### src/rtl/tetris_defs_pkg.sv
// Shared action and button encodings for the Tetris input path.
// Button codes match the NES input controller; action codes match the grid controller.
package tetris_defs;

  localparam logic [2:0] ACT_NONE      = 3'd0;
  localparam logic [2:0] ACT_LEFT      = 3'd1;
  localparam logic [2:0] ACT_RIGHT     = 3'd2;
  localparam logic [2:0] ACT_SOFT_DROP = 3'd3;
  localparam logic [2:0] ACT_ROT_CW    = 3'd4;
  localparam logic [2:0] ACT_ROT_CCW   = 3'd5;
  localparam logic [2:0] ACT_HARD_DROP = 3'd6;
  localparam logic [2:0] ACT_GRAVITY   = 3'd7;

  localparam logic [3:0] BTN_NONE   = 4'd0;
  localparam logic [3:0] BTN_A      = 4'd1;
  localparam logic [3:0] BTN_B      = 4'd2;
  localparam logic [3:0] BTN_SELECT = 4'd3;
  localparam logic [3:0] BTN_START  = 4'd4;
  localparam logic [3:0] BTN_UP     = 4'd5;
  localparam logic [3:0] BTN_DOWN   = 4'd6;
  localparam logic [3:0] BTN_LEFT   = 4'd7;
  localparam logic [3:0] BTN_RIGHT  = 4'd8;

  // SELECT and START never become grid actions.
  function automatic logic [2:0] button_to_action(input logic [3:0] code);
    case (code)
      BTN_A:     return ACT_ROT_CW;
      BTN_B:     return ACT_ROT_CCW;
      BTN_UP:    return ACT_HARD_DROP;
      BTN_DOWN:  return ACT_SOFT_DROP;
      BTN_LEFT:  return ACT_LEFT;
      BTN_RIGHT: return ACT_RIGHT;
      default:   return ACT_NONE;
    endcase
  endfunction

  function automatic logic is_auto_repeat(input logic [3:0] code);
    return (code == BTN_LEFT) || (code == BTN_RIGHT) || (code == BTN_DOWN);
  endfunction

endpackage

### src/rtl/tetris_press_tracker.sv
// Press tracker: turns the level-coded button stream into press and auto-repeat
// event pulses, ignoring short all-zero gaps from the controller's per-frame latch clear.
module tetris_press_tracker
  import tetris_defs::*;
#(
  parameter int RELEASE_CYCLES = 8192,
  parameter int DAS_DELAY      = 800000,
  parameter int DAS_PERIOD     = 250000
) (
  input  logic       clk,
  input  logic       reset,
  input  logic [3:0] button_code,
  output logic       event_pulse,
  output logic       event_repeat,
  output logic [3:0] event_code
);

  localparam logic [1:0] ST_IDLE   = 2'd0;
  localparam logic [1:0] ST_FIRST  = 2'd1;
  localparam logic [1:0] ST_REPEAT = 2'd2;
  localparam logic [1:0] ST_HELD   = 2'd3;

  localparam int DAS_MAX = (DAS_DELAY > DAS_PERIOD) ? DAS_DELAY : DAS_PERIOD;
  localparam int ZW      = $clog2(RELEASE_CYCLES + 1);
  localparam int DW      = $clog2(DAS_MAX + 1);

  logic [1:0]    state;
  logic [3:0]    tracked;
  logic [ZW-1:0] zero_cnt;
  logic [DW-1:0] das_cnt;
  logic          new_press;
  logic          released;
  logic          das_hit;

  always_comb begin
    new_press    = (button_code != BTN_NONE) && ((state == ST_IDLE) || (button_code != tracked));
    released     = (state != ST_IDLE) && (button_code == BTN_NONE) &&
                   (zero_cnt >= ZW'(RELEASE_CYCLES));
    das_hit      = ((state == ST_FIRST)  && (das_cnt == DW'(DAS_DELAY))) ||
                   ((state == ST_REPEAT) && (das_cnt == DW'(DAS_PERIOD)));
    event_pulse  = new_press || (das_hit && !released);
    event_repeat = !new_press;
    event_code   = new_press ? button_code : tracked;
  end

  // NOTE: synchronous reset is the first branch of the clocked block, and all
  // state updates use non-blocking assignments so every register samples pre-edge values.
  always_ff @(posedge clk) begin
    if (reset) begin
      state    <= ST_IDLE;
      tracked  <= BTN_NONE;
      zero_cnt <= '0;
      das_cnt  <= '0;
    end else if (new_press) begin
      // das_cnt starts at 1 so the first repeat lands exactly DAS_DELAY cycles after the press.
      tracked  <= button_code;
      zero_cnt <= '0;
      das_cnt  <= DW'(1);
      state    <= is_auto_repeat(button_code) ? ST_FIRST : ST_HELD;
    end else if (released) begin
      state    <= ST_IDLE;
      tracked  <= BTN_NONE;
      zero_cnt <= '0;
      das_cnt  <= '0;
    end else if (state != ST_IDLE) begin
      zero_cnt <= (button_code == BTN_NONE) ? zero_cnt + 1'b1 : '0;
      if (das_hit) begin
        state   <= ST_REPEAT;
        das_cnt <= DW'(1);
      end else if (state != ST_HELD) begin
        das_cnt <= das_cnt + 1'b1;
      end
    end
  end

endmodule

### src/rtl/tetris_action_scheduler.sv
// Action scheduler: gravity timer, user/gravity pending flags, round-robin arbiter
// and the valid/ready action register feeding the grid controller.
module tetris_action_scheduler
  import tetris_defs::*;
#(
  parameter int RELEASE_CYCLES = 8192,
  parameter int DAS_DELAY      = 800000,
  parameter int DAS_PERIOD     = 250000,
  parameter int GRAVITY_BASE   = 40000000,
  parameter int GRAVITY_STEP   = 3500000,
  parameter int GRAVITY_MIN    = 2500000
) (
  input  logic       clk,
  input  logic       reset,
  input  logic [3:0] button_code,
  input  logic [3:0] level,
  input  logic       game_over,
  input  logic       action_ready,
  output logic       action_valid,
  output logic [2:0] action,
  output logic       paused
);

  localparam logic [31:0] BASE_U = 32'(GRAVITY_BASE);
  localparam logic [31:0] STEP_U = 32'(GRAVITY_STEP);
  localparam logic [31:0] MIN_U  = 32'(GRAVITY_MIN);
  localparam logic [31:0] SPAN_U = BASE_U - MIN_U;

  logic        ev_pulse;
  logic        ev_repeat;
  logic [3:0]  ev_code;
  logic [2:0]  ev_action;
  logic        frozen;
  logic        start_evt;
  logic        accept_evt;
  logic        fire;
  logic        pick_user;
  logic        grav_expire;
  logic [31:0] level_step;
  logic [31:0] grav_period;
  logic [31:0] grav_cnt;
  logic [31:0] grav_cnt_inc;
  logic        user_pend;
  logic        user_renew;
  logic [2:0]  user_action;
  logic        grav_pend;
  logic        granted_user;
  logic        last_user;

  tetris_press_tracker #(
    .RELEASE_CYCLES (RELEASE_CYCLES),
    .DAS_DELAY      (DAS_DELAY),
    .DAS_PERIOD     (DAS_PERIOD)
  ) u_tracker (
    .clk          (clk),
    .reset        (reset),
    .button_code  (button_code),
    .event_pulse  (ev_pulse),
    .event_repeat (ev_repeat),
    .event_code   (ev_code)
  );

  always_comb begin
    frozen       = paused || game_over;
    ev_action    = button_to_action(ev_code);
    start_evt    = ev_pulse && (ev_code == BTN_START);
    // A repeat only fills an empty slot; a fresh press always overwrites it.
    accept_evt   = ev_pulse && (ev_action != ACT_NONE) && !frozen && (!ev_repeat || !user_pend);
    level_step   = 32'(level) * STEP_U;
    grav_period  = (level_step >= SPAN_U) ? MIN_U : BASE_U - level_step;
    grav_cnt_inc = grav_cnt + 32'd1;
    grav_expire  = !frozen && (grav_cnt_inc >= grav_period);
    fire         = action_valid && action_ready;
    pick_user    = user_pend && (!grav_pend || !last_user);
  end

  always_ff @(posedge clk) begin
    if (reset) begin
      paused       <= 1'b0;
      action_valid <= 1'b0;
      action       <= ACT_NONE;
      grav_cnt     <= '0;
      user_pend    <= 1'b0;
      user_renew   <= 1'b0;
      user_action  <= ACT_NONE;
      grav_pend    <= 1'b0;
      granted_user <= 1'b0;
      last_user    <= 1'b0;
    end else begin
      if (start_evt) paused <= !paused;
      if (!frozen) grav_cnt <= grav_expire ? '0 : grav_cnt_inc;

      if (fire) begin
        action_valid <= 1'b0;
        action       <= ACT_NONE;
      end else if (!action_valid && !frozen && (user_pend || grav_pend)) begin
        action_valid <= 1'b1;
        action       <= pick_user ? user_action : ACT_GRAVITY;
        granted_user <= pick_user;
        last_user    <= pick_user;
      end

      // Pending flags stay set while their action is on the port, so expiries
      // during a stall are absorbed; user_renew remembers a press that arrived meanwhile.
      if (frozen) begin
        user_pend  <= 1'b0;
        user_renew <= 1'b0;
        grav_pend  <= 1'b0;
      end else begin
        if (fire && !granted_user) grav_pend <= 1'b0;
        else if (grav_expire)      grav_pend <= 1'b1;
        if (fire && granted_user) begin
          user_pend  <= user_renew;
          user_renew <= 1'b0;
        end
        if (accept_evt) begin
          user_pend   <= 1'b1;
          user_action <= ev_action;
          user_renew  <= action_valid && granted_user && !fire;
        end
      end
    end
  end

endmodule
### config.mk
export PLATFORM = asap7
export DESIGN_NAME = tetris_action_scheduler
export DESIGN_NICKNAME = d
export VERILOG_FILES = /design/src/rtl/tetris_defs_pkg.sv /design/src/rtl/tetris_press_tracker.sv /design/src/rtl/tetris_action_scheduler.sv
export SDC_FILE = /design/constraint.sdc
export NUM_CORES = 1
export LEC_CHECK = 0
export BUFFER_PORTS_ARGS = -buffer_cell BUFx4_ASAP7_75t_R
export CAP_MARGIN = 20
export CORE_ASPECT_RATIO = 1.25
export CORE_MARGIN = 0.75
export CORE_UTILIZATION = 40
export CORNER = BC
export CTS_CLUSTER_DIAMETER = 10
export DETAILED_ROUTE_END_ITERATION = 8
export PLACE_DENSITY = 0.71
export SYNTH_ARGS = -nofsm -noshare
export SYNTH_HDL_FRONTEND = slang
export SYNTH_SLANG_ARGS = --single-unit
### constraint.sdc
# times in ps, capacitances in fF
create_clock -name clk -period 355 [get_ports clk]
set_clock_uncertainty 10 [all_clocks]
set_input_delay 71 -clock clk [delete_from_list [all_inputs] [get_ports clk]]
set_output_delay 71 -clock clk [all_outputs]
set_load 5 [all_outputs]
==> results of run 1 <==
## layer usage
metal  vias to the layer above  GRT usage [%]
M6                           0              0
M7                           -              0
M5                           0           1.93
M4                          31           1.34
M1                        2602              -
M3                         176           18.9
M2                        3364           14.9
## where the power goes
group / switching [mW] / internal (mW) / leakage (nW) / total (mW)
Clock: 0.125 / 0.198 / 2.37 / 0.324
Combinational: 0.0596 / 0.0618 / 52.2 / 0.121
Sequential: 0.00469 / 0.360 / 13.9 / 0.365
Total: 0.189 / 0.621 / 68.4 / 0.810
## synth_stat cells (2+ instances only)
library cell   n  area share (%)
DFFHQNx1      84              30
AND3x1        60             6.4
INVx1         58             3.1
OA21x2        54             6.7
NOR2x1        47             5.0
OR3x1         46             4.9
AND2x2        42             4.4
AO21x1        42             4.4
NAND2x1       41             4.3
BUFx2         29             2.6
OR2x2         24             2.5
XNOR2x2       20             3.9
OR4x1         19             2.3
OAI21x1       18             2.5
OA211x2       17             2.4
AOI21x1       14             2.0
AND4x1        11             1.4
XOR2x2        10             1.9
AO221x1        9             1.6
AO32x1         8             1.1
NOR3x1         7             1.4
OR5x1          6            0.85
AND5x1         3            0.42
AOI211x1       3            0.64
BUFx6f         3            0.53
MAJx2          3            0.48
AO211x2        2            0.56
AO22x1         2            0.32
OA22x2         2            0.35
OA31x2         2            0.53
## per-stage QoR
step	area, sq um	setup TNS, ps	utilization [%]	setup slack [ps]
detailed placement	92.7	-275	45.5	-18.3
global placement	92.7	-231	45.5	-16.4
CTS	95.7	0	46.9	2.21
global route	96.5	-33.7	47.3	-5.75
floorplan	82.7	-232	-	-17.2
finish	96.5	0	47.3	1.13
## area by class of cell
type                       count  area share [%]
clock buffer                  15            2.70
sequential                    84            25.4
inverter                      58            2.63
timing repair buffer         112            10.8
tap                          118            3.57
multi-input combinational    515            54.9
## path summary, 6_finish.rpt
check                                 start  slack [ps]  cells after the start                         to
setup / recovery   grav_cnt[4]$_SDFFE_PP0N_           1                     13   grav_cnt[4]$_SDFFE_PP0N_
hold / removal    grav_cnt[28]$_SDFFE_PP0N_          29                      1  grav_cnt[28]$_SDFFE_PP0N_
setup reg to reg   grav_cnt[4]$_SDFFE_PP0N_           1                     13   grav_cnt[4]$_SDFFE_PP0N_
hold reg to reg   grav_cnt[28]$_SDFFE_PP0N_          29                      1  grav_cnt[28]$_SDFFE_PP0N_
## critical path, delay by kind of cell, from the launching register on
| kind | cells | cell delay, ps |
|---|---|---|
| AO/OA/AOI/OAI | 6 | 130 |
| AND/OR/NAND/NOR | 5 | 132 |
| flip-flops | 1 | 40 |
| buffers and inverters | 2 | 37 |
## logic make-up (layout without fill, tap and decap cells)
logic type | count (synthesis) | count (layout) | share of synthesized area [%]
adders and majority gates | 3 | 3 | 0.476
and+or+nand+nor | 308 | 308 | 34.2
AOI/OAI and AO/OA | 174 | 174 | 23.3
xor gates and xnor gates | 30 | 30 | 5.82
DFF | 84 | 84 | 29.6
buffers and inverters | 92 | 185 | 6.58
## registers in the layout, indices dropped and copies added, names as in the netlist
signal and cells:
u_tracker.tracked 4, action_valid 1, user_pend 1, user_renew 1, last_user 1, grav_cnt 32, action 3, u_tracker.das_cnt 20
paused 1, u_tracker.state 2, user_action 3, grav_pend 1, u_tracker.zero_cnt 14
## repair_timing
action / in CTS / in global routing
gates resized for setup: 2 / 6
endpoints found under the setup margin: 19 / 14
pin swaps: 1 / 1
setup buffers: 3 / 5
gates cloned: 0 / 1
## layout by cell type, fill, tap and decap left out, types with 5 or more instances in the layout
cell type,n
AND4x1,11
XOR2x2,10
BUFx6f,7
AO221x1,9
OR3x1,44
NOR3x1,6
AND2x2,42
AO32x1,8
AOI21x1,14
NAND2x1,41
BUFx3,89
OR5x1,5
BUFx4,25
OA21x2,54
INVx1,58
DFFHQNx1,82
AO21x1,42
OAI21x1,18
NOR2x1,46
OA211x2,17
XNOR2x2,20
AND3x1,60
OR4x1,19
OR2x2,24
==> metrics.csv, run 1 <==
stage;metric;value;unit
clock_tree;numCtsBuffers;9;
clock_tree;tritoncts;built;
hold_path;min_path_type;flop to flop;
timing;hold_slack;29.0;ps
clock_tree;clock-root-buffer;BUFx4;
yosys;synth_area;82.7;sq um
yosys;synth_fp_nets;703;
die;coreArea;204;sq um
critical_path;crit_path_max_incr_delay;49;ps
critical_path;critPathCaptureType;flop;
clock_tree;cts_buffer_depth;2;
detailed_routing;drt-total-wl;1550;um
critical_path;crit_slowest_cell;OR5x2;
yosys;synth_seq_area_share;29.6;%
critical_path;path_max_fanout;6;
timing;rsz0062_at_grt;yes;
pwr;power_density;8400;nW/um^2
timing;min_period_over_period;99.7;%
yosys;synth.distinct_cells;35;
critical_path;start_kind;flop;
detailed_routing;ant_nets;0;
critical_path;worst_ep_arrival_time;392;ps
detailed_routing;top_layer;M5;
yosys;avgSynthCellArea;0.120;sq um
detailed_routing;wire_per_inst;1.72;um
clock_tree;clkLatencyLatePin;50;ps
cells_and_area;layout-drive-gt1-share;39.7;%
detailed_routing;dr.pass1.iters;4;
timing;worst_pin_slew;66.0;ps
yosys;async_flop_share;0;%
cells_and_area;syn_to_final_growth;16.8;%
timing;post-route-min-period;354;ps
detailed_routing;num_vias;6173;
yosys;synth_warnings;1;
detailed_routing;post-route-drc-count;0;
critical_path;cp.required;393;ps
place;port_buffers;16;
pwr;ir_drop;3.22;mV
place;dp_hpwl;1180;um
die;die_y;17.6;um
clock_tree;hold_buffers;0;
job;maxCapViolCount;0;
die;fp.dieW;14.4;um
die;start_util;40.5;%
detailed_routing;m2Wirelength;549;um
clock_tree;clkSinkCount;84;
critical_path;crit_chain;OR5x2, BUFx6f, OR5x1, AO21x1, AO32x1, OR3x1, OA211x2, AO221x1, AND4x1, OA21x2, BUFx3, OA21x2, AND2x2;
place;placed_cells;878;
detailed_routing;dr_wl_m3;903;um
detailed_routing;detail_route.iter0.violations;127;
die;num_rows;59;
place;place.gp.congestion;0.542;
grt;grt_usage;7.77;%
timing;fmaxAchievable;2830;MHz
cells_and_area;nNetsFinal;792;
cells_and_area;num-fill-cells;1055;
clock_tree;htreeDepth;3;
cells_and_area;final_cells;902;
status;outcome;finished clean;
timing;slew_viol_final;0;
critical_path;worstSetupPathType;flop to flop;
grt;grt_pass1_wl;2610;um
grt;grt_pass1_vias;5874;
pwr;total_power;0.810;mW
yosys;synthCells;691;
critical_path;critPathMostFrequentCell;OA21x2;
timing;relSlewSlack;79.4;%
grt;grt_overflow;0;
cells_and_area;n_antenna_cell;0;
yosys;synth_ff_type;DFFHQNx1;
detailed_routing;vias_per_cell;6.84;
grt;grt_max_degree;26;
yosys;ys_seq_elements;84;
timing;final-setup-viol-count;0;
die;die_area;252;sq um
detailed_routing;dr_wl_m4;65;um
cells_and_area;multiInputGateArea;53.0;sq um
die;io_pins;17;
clock_tree;clkSlewWorstSetupHoldPaths;19;ps
cells_and_area;regArea;24.5;sq um
timing;hold_violations;0;
pwr;power.leakage;68.4;nW
(Power assumes the default switching activity.)
==> run 2, diff against run 1 <==
--- a/config.mk
+++ b/config.mk
@@ -13,6 +13,7 @@
 export CORNER = BC
 export CTS_CLUSTER_DIAMETER = 10
 export DETAILED_ROUTE_END_ITERATION = 8
+export MAX_ROUTING_LAYER = M5
 export PLACE_DENSITY = 0.71
 export SYNTH_ARGS = -nofsm -noshare
 export SYNTH_HDL_FRONTEND = slang
==> metrics.csv, run 2 (same netlist as run 1, synthesis figures left out) <==
stage;metric;value;unit;change
status;outcome;finished clean;;
die;start_util;40.5;%;unchanged
detailed_routing;num_vias;6117;;-0.91%
detailed_routing;wire_per_inst;1.70;um;-1.3%
pwr;power_density;7640;nW/um^2;-9.0%
timing;rsz0062_at_grt;yes;;
detailed_routing;drt-total-wl;1530;um;-1.3%
grt;grt_pass1_vias;5731;;-2.4%
timing;worst_pin_slew;66.7;ps;+0.649 ps
clock_tree;clock-root-buffer;BUFx4;;
place;port_buffers;16;;unchanged
timing;fmaxAchievable;2850;MHz;+0.98%
clock_tree;cts_buffer_depth;2;;unchanged
cells_and_area;regMostFlops;grav_cnt;;
grt;grt_max_degree;26;;unchanged
die;fp.dieW;14.4;um;unchanged
critical_path;crit_slowest_cell;OR5x1;;
detailed_routing;m2Wirelength;563;um;+2.6%
cells_and_area;most-common-layout-cells;BUFx3, DFFHQNx1, AND3x1;;
grt;grt_usage;9.90;%;+2.1 points
cells_and_area;layout_commonest_cell;BUFx3;;
critical_path;reg2reg_slack;5;ps;+3 ps
critical_path;worstPathBufferInverterCount;1;;-1
cells_and_area;n_antenna_cell;0;;unchanged
timing;slew_viol_final;0;;unchanged
detailed_routing;vias_per_cell;6.78;;-0.91%
timing;final-setup-viol-count;0;;unchanged
job;maxCapViolCount;0;;unchanged
timing;hold_violations;0;;unchanged
timing;tns;0;ps;unchanged
critical_path;start_kind;flop;;
clock_tree;hold_buffers;0;;unchanged
grt;grt_overflow;0;;unchanged
place;placed_cells;877;;-0.11%
critical_path;path_max_fanout;8;;+2
pwr;ir_drop;3.25;mV;+0.99%
detailed_routing;dr_wl_m4;58;um;-11%
cells_and_area;layout-drive-gt1-share;39.4;%;-0.26 points
cells_and_area;final_core_util;46.9;%;-0.42 points
grt;grt_pass1_wl;2540;um;-2.3%
die;die_area;252;sq um;unchanged
die;die_y;17.6;um;unchanged
critical_path;crit_chain;OR5x1, OR4x1, OR3x2, OR5x1, OR2x2, OA211x2, OA21x2, OA211x2, OA21x2, BUFx6f, OA21x2, AND2x2;;
timing;post-route-min-period;350;ps;-3.43 ps
detailed_routing;ant_nets;0;;unchanged
critical_path;crit_path_max_incr_delay;46;ps;-2 ps
detailed_routing;post-route-drc-count;0;;unchanged
timing;hold_slack;29.5;ps;+0.453 ps
die;num_rows;59;;unchanged
place;post-place-ws;-19.0;ps;-0.750 ps
timing;final.setup.worst_slack;4.57;ps;+3.43 ps
die;io_pins;17;;unchanged
cells_and_area;syn_to_final_growth;15.7;%;
pwr;power.leakage;67.6;nW;-1.3%
place;place.gp.congestion;0.584;;+7.8%
critical_path;cp.required;393;ps;about the same
critical_path;crit_family;simple AND/OR/NAND/NOR gates;;
hold_path;min_path_type;flop to flop;;
place;dp_hpwl;1160;um;-1.3%
clock_tree;clkSinkCount;84;;unchanged
detailed_routing;dr_wl_m3;885;um;-2.0%
die;coreArea;204;sq um;unchanged
cells_and_area;largest_reg_flops;32;;unchanged
critical_path;worst_ep_arrival_time;388;ps;-4 ps
detailed_routing;dr.pass1.iters;4;;unchanged
clock_tree;numCtsBuffers;9;;unchanged
detailed_routing;detail_route.iter0.violations;99;;-22%
critical_path;critPathMostFrequentCell;OA21x2;;
cells_and_area;reg_top3;grav_cnt x32, u_tracker.das_cnt x20, u_tracker.zero_cnt x14;;
clock_tree;clkLatencyLatePin;48;ps;about the same
cells_and_area;nNetsFinal;792;;unchanged
critical_path;critPathCaptureType;flop;;
clock_tree;tritoncts;built;;
timing;relSlewSlack;79.2;%;-0.20 points
cells_and_area;final_cells;902;;unchanged
clock_tree;clkSlewWorstSetupHoldPaths;20;ps;about the same
timing;min_period_over_period;98.7;%;-0.97 points
critical_path;worstSetupPathType;flop to flop;;
clock_tree;htreeDepth;3;;unchanged
==> run 2: worst register-to-register path: stages (launching register included) <==
cell	delay, ps
DFFHQNx1	41
OR5x1	47
OR4x1	38
OR3x2	28
OR5x1	28
OR2x2	21
OA211x2	23
OA21x2	17
OA211x2	24
OA21x2	18
BUFx6f	15
OA21x2	26
AND2x2	15
==> run 2: layout make-up <==
type,instances,area [sq um]
repair buffers,112,10.4
well taps,118,3.44
clock buffers,13,1.66
fillers,1081,108
clock inverters,2,0.190
flip-flops and latches,84,24.5
inverters,58,2.54
multi-input cells,515,52.9
==> run 2: worst paths after layout <==
path                                                start  cells after the start                   endpoint
worst min register to register  grav_cnt[27]$_SDFFE_PP0N_                      1  grav_cnt[27]$_SDFFE_PP0N_
worst max-delay path             grav_cnt[2]$_SDFFE_PP0N_                     12   grav_cnt[4]$_SDFFE_PP0N_
worst min-delay path            grav_cnt[27]$_SDFFE_PP0N_                      1  grav_cnt[27]$_SDFFE_PP0N_
worst max register to register   grav_cnt[2]$_SDFFE_PP0N_                     12   grav_cnt[4]$_SDFFE_PP0N_
==> run 2: power breakdown <==
part	internal, mW	switching [mW]
clock network	0.119	0.125
registers	0.360	0.00473
logic	0.0616	0.0596
total	0.541	0.190
==> run 2: through the flow <==
stage,cell area [sq um],power [mW]
CTS,94.7,0.734
finish,95.6,0.731
global placement,92.6,0.500
floorplan,82.7,0.472
detailed placement,92.6,0.500
global route,95.6,0.749
==> run 2: routing by layer <==
| metal | track usage [%] | share of wire (%) |
|---|---|---|
| M5 | 1.21 | 1.4 |
| M2 | 14.8 | 37 |
| M6 | - | 0 |
| M7 | - | 0 |
| M3 | 18.5 | 58 |
| M4 | 1.78 | 3.8 |
==> run 2: repair_timing <==
item | CTS | global route
endpoints found under the setup margin | 19 | 26
gates cloned | 0 | 1
resized for setup | 0 | 7
pin swaps | 0 | 5
setup buffers | 2 | 7
==> run 3, diff against run 2 <==
==> constraint.sdc (replaced) <==
# times in ps, capacitances in fF
create_clock -name clk -period 280 [get_ports clk]
set_clock_uncertainty 10 [all_clocks]
set_input_delay 56 -clock clk [delete_from_list [all_inputs] [get_ports clk]]
set_output_delay 56 -clock clk [all_outputs]
set_load 5 [all_outputs]
==> metrics.csv, run 3 (same netlist as run 1, synthesis figures left out) <==
stage;metric;value;unit;change
pwr;power.share.switching;26.8;%;+0.90 points
cells_and_area;syn_to_final_growth;27.0;%;
pwr;p_int;0.723;mW;+34%
detailed_routing;drt-total-wl;1640;um;+7.3%
grt;grt_max_degree;26;;unchanged
die;die_area;252;sq um;unchanged
pwr;power_density;9420;nW/um^2;+23%
die;num_rows;59;;unchanged
pwr;netSwitchingPower;0.265;mW;+40%
job;maxCapViolCount;0;;unchanged
critical_path;worstSetupPathType;flop to flop;;
pwr;power_frac_clock;35.0;%;+1.6 points
timing;post-route-min-period;346;ps;-4.35 ps
cells_and_area;num-fill-cells;1042;;-3.6%
detailed_routing;ant_nets;0;;unchanged
pwr;ir_drop;4.10;mV;+26%
grt;grt_usage;10.6;%;+0.71 points
detailed_routing;wire_per_inst;1.66;um;-2.2%
grt;grt_pass1_vias;6235;;+8.8%
cells_and_area;nNetsFinal;878;;+11%
hold_path;hp-start;reset;;
critical_path;path_max_fanout;8;;unchanged
die;die_y;17.6;um;unchanged
pwr;p_comb_share;18.4;%;+1.8 points
die;io_pins;17;;unchanged
timing;relSlewSlack;81.9;%;+2.8 points
timing;min_period_over_period;124;%;+25 points
clock_tree;hold_buffers;0;;unchanged
detailed_routing;num_vias;6533;;+6.8%
detailed_routing;vias_per_cell;6.61;;-2.6%
clock_tree;clock-root-buffer;BUFx4;;
clock_tree;clkSlewWorstSetupHoldPaths;22;ps;+2 ps
timing;worst_pin_slew;57.9;ps;-8.82 ps
timing;rsz0062_at_grt;yes;;
critical_path;worst_ep_arrival_time;383;ps;-6 ps
critical_path;critPathCaptureType;flop;;
clock_tree;clkLatencyLatePin;50;ps;about the same
cells_and_area;final_cells;989;;+9.6%
cells_and_area;regMostFlops;grav_cnt;;
cells_and_area;reg_top3;grav_cnt x32, u_tracker.das_cnt x20, u_tracker.zero_cnt x14;;
timing;final-setup-viol-count;41;;+41
die;fp.dieW;14.4;um;unchanged
detailed_routing;detail_route.iter0.violations;127;;+28%
place;place.gp.congestion;0.627;;+7.2%
hold_path;min_path_type;primary input to flop;;
status;violations;negative setup slack;;
clock_tree;htreeDepth;3;;unchanged
critical_path;cp.required;317;ps;-76 ps
detailed_routing;dr.pass1.iters;4;;unchanged
pwr;power.leakage;79.9;nW;+18%
timing;final.setup.worst_slack;-66.1;ps;-70.7 ps
cells_and_area;largest_reg_flops;32;;unchanged
grt;grt_pass1_wl;2730;um;+7.3%
die;coreArea;204;sq um;unchanged
place;dp_hpwl;1240;um;+6.8%
die;start_util;40.5;%;unchanged
cells_and_area;most-common-layout-cells;BUFx3, DFFHQNx1, AND3x1;;
cells_and_area;layout-drive-gt1-share;46.8;%;+7.4 points
clock_tree;tritoncts;built;;
pwr;seq_power_share;46.6;%;-3.4 points
timing;hold_violations;0;;unchanged
critical_path;cp-startpoint;grav_cnt[2]$_SDFFE_PP0N_;;
place;placed_cells;938;;+7.0%
detailed_routing;post-route-drc-count;0;;unchanged
clock_tree;numCtsBuffers;9;;unchanged
place;port_buffers;16;;unchanged
status;outcome;complete, but fails checks;;
timing;hold_slack;17.1;ps;-12.3 ps
critical_path;start_kind;flop;;
grt;grt_overflow;0;;unchanged
timing;slew_viol_final;0;;unchanged
cells_and_area;n_antenna_cell;0;;unchanged
timing;fmaxAchievable;2890;MHz;+1.3%
clock_tree;clkSinkCount;84;;unchanged
critical_path;rr_startpoint;grav_cnt[2]$_SDFFE_PP0N_;;
cells_and_area;layout_commonest_cell;BUFx3;;
clock_tree;cts_buffer_depth;2;;unchanged
-- run 3: cell count changes in the layout (fill, tap and decap cells not counted), sizes merged --
| cell | before | now |
|---|---|---|
| BUF | 125 | 210 |
| CKINVDC | 0 | 2 |
-- run 3: worst max-delay path: stages (launching register included) --
cell	delay, ps
DFFHQNx1	40
OR5x1	40
OR4x2	38
NOR2x1	21
XNOR2x2	28
XNOR2x2	25
OR4x1	28
AO21x1	17
AO22x1	20
OA21x2	20
BUFx6f	15
OA21x2	22
AND2x2	15
-- run 3: layer usage --
metal  routed length (um)  GRT usage [%]  vias up
M1                      -              -     2775
M2                    611           16.1     3547
M3                    934           19.6      181
M4                     63           1.36       30
M5                     31           1.84        0
M6                      0              -        0
M7                      0              -        -
-- run 3: final timing paths --
| path | to | slack, ps | depth (start not counted) |
|---|---|---|---|
| setup reg to reg | grav_cnt[4]$_SDFFE_PP0N_ | -66 | 12 |
| hold / removal | grav_cnt[22]$_SDFFE_PP0N_ | 17 | 2 |
| setup / recovery | grav_cnt[4]$_SDFFE_PP0N_ | -66 | 12 |
| hold reg to reg | grav_cnt[27]$_SDFFE_PP0N_ | 29 | 1 |
-- run 3: final cells by class --
| cell class | instances | area, sq um | area share, % |
|---|---|---|---|
| Clock inverter | 4 | 0.816 | 0.778 |
| Multi-Input combinational cell | 515 | 53.5 | 50.9 |
| Inverter | 58 | 2.57 | 2.44 |
| Clock buffer | 12 | 1.71 | 1.62 |
| Tap cell | 118 | 3.44 | 3.28 |
| Timing Repair Buffer | 198 | 18.5 | 17.6 |
| Sequential cell | 84 | 24.5 | 23.4 |
-- run 3: power groups by stage --
stage	clock network (mW)	logic (mW)	registers (mW)
5_1_grt	0.364	0.190	0.461
4_1_cts	0.349	0.177	0.461
6_report	0.346	0.182	0.461
3_3_place_gp	0	0.167	0.479
3_5_place_dp	0	0.167	0.479
2_1_floorplan	0	0.117	0.481
-- run 3: per-stage QoR --
stage / util, % / setup slack (ps) / cell area [sq um] / setup TNS, ps / power [mW]
2_1_floorplan: - / -92.0 / 82.8 / -2678 / 0.598
3_5_place_dp: 48.1 / -83.8 / 98.1 / -2537 / 0.646
4_1_cts: 50.8 / -62.9 / 104 / -1786 / 0.987
5_1_grt: 51.5 / -72.6 / 105 / -2144 / 1.01
6_report: 51.5 / -66.1 / 105 / -1838 / 0.989
3_3_place_gp: 48.1 / -81.5 / 98.1 / -2483 / 0.646
-- run 3: what timing repair did --
action	CTS	global route
gates resized for setup	24	7
setup endpoints to repair	43	43
pin swaps	31	17
setup buffers	21	18
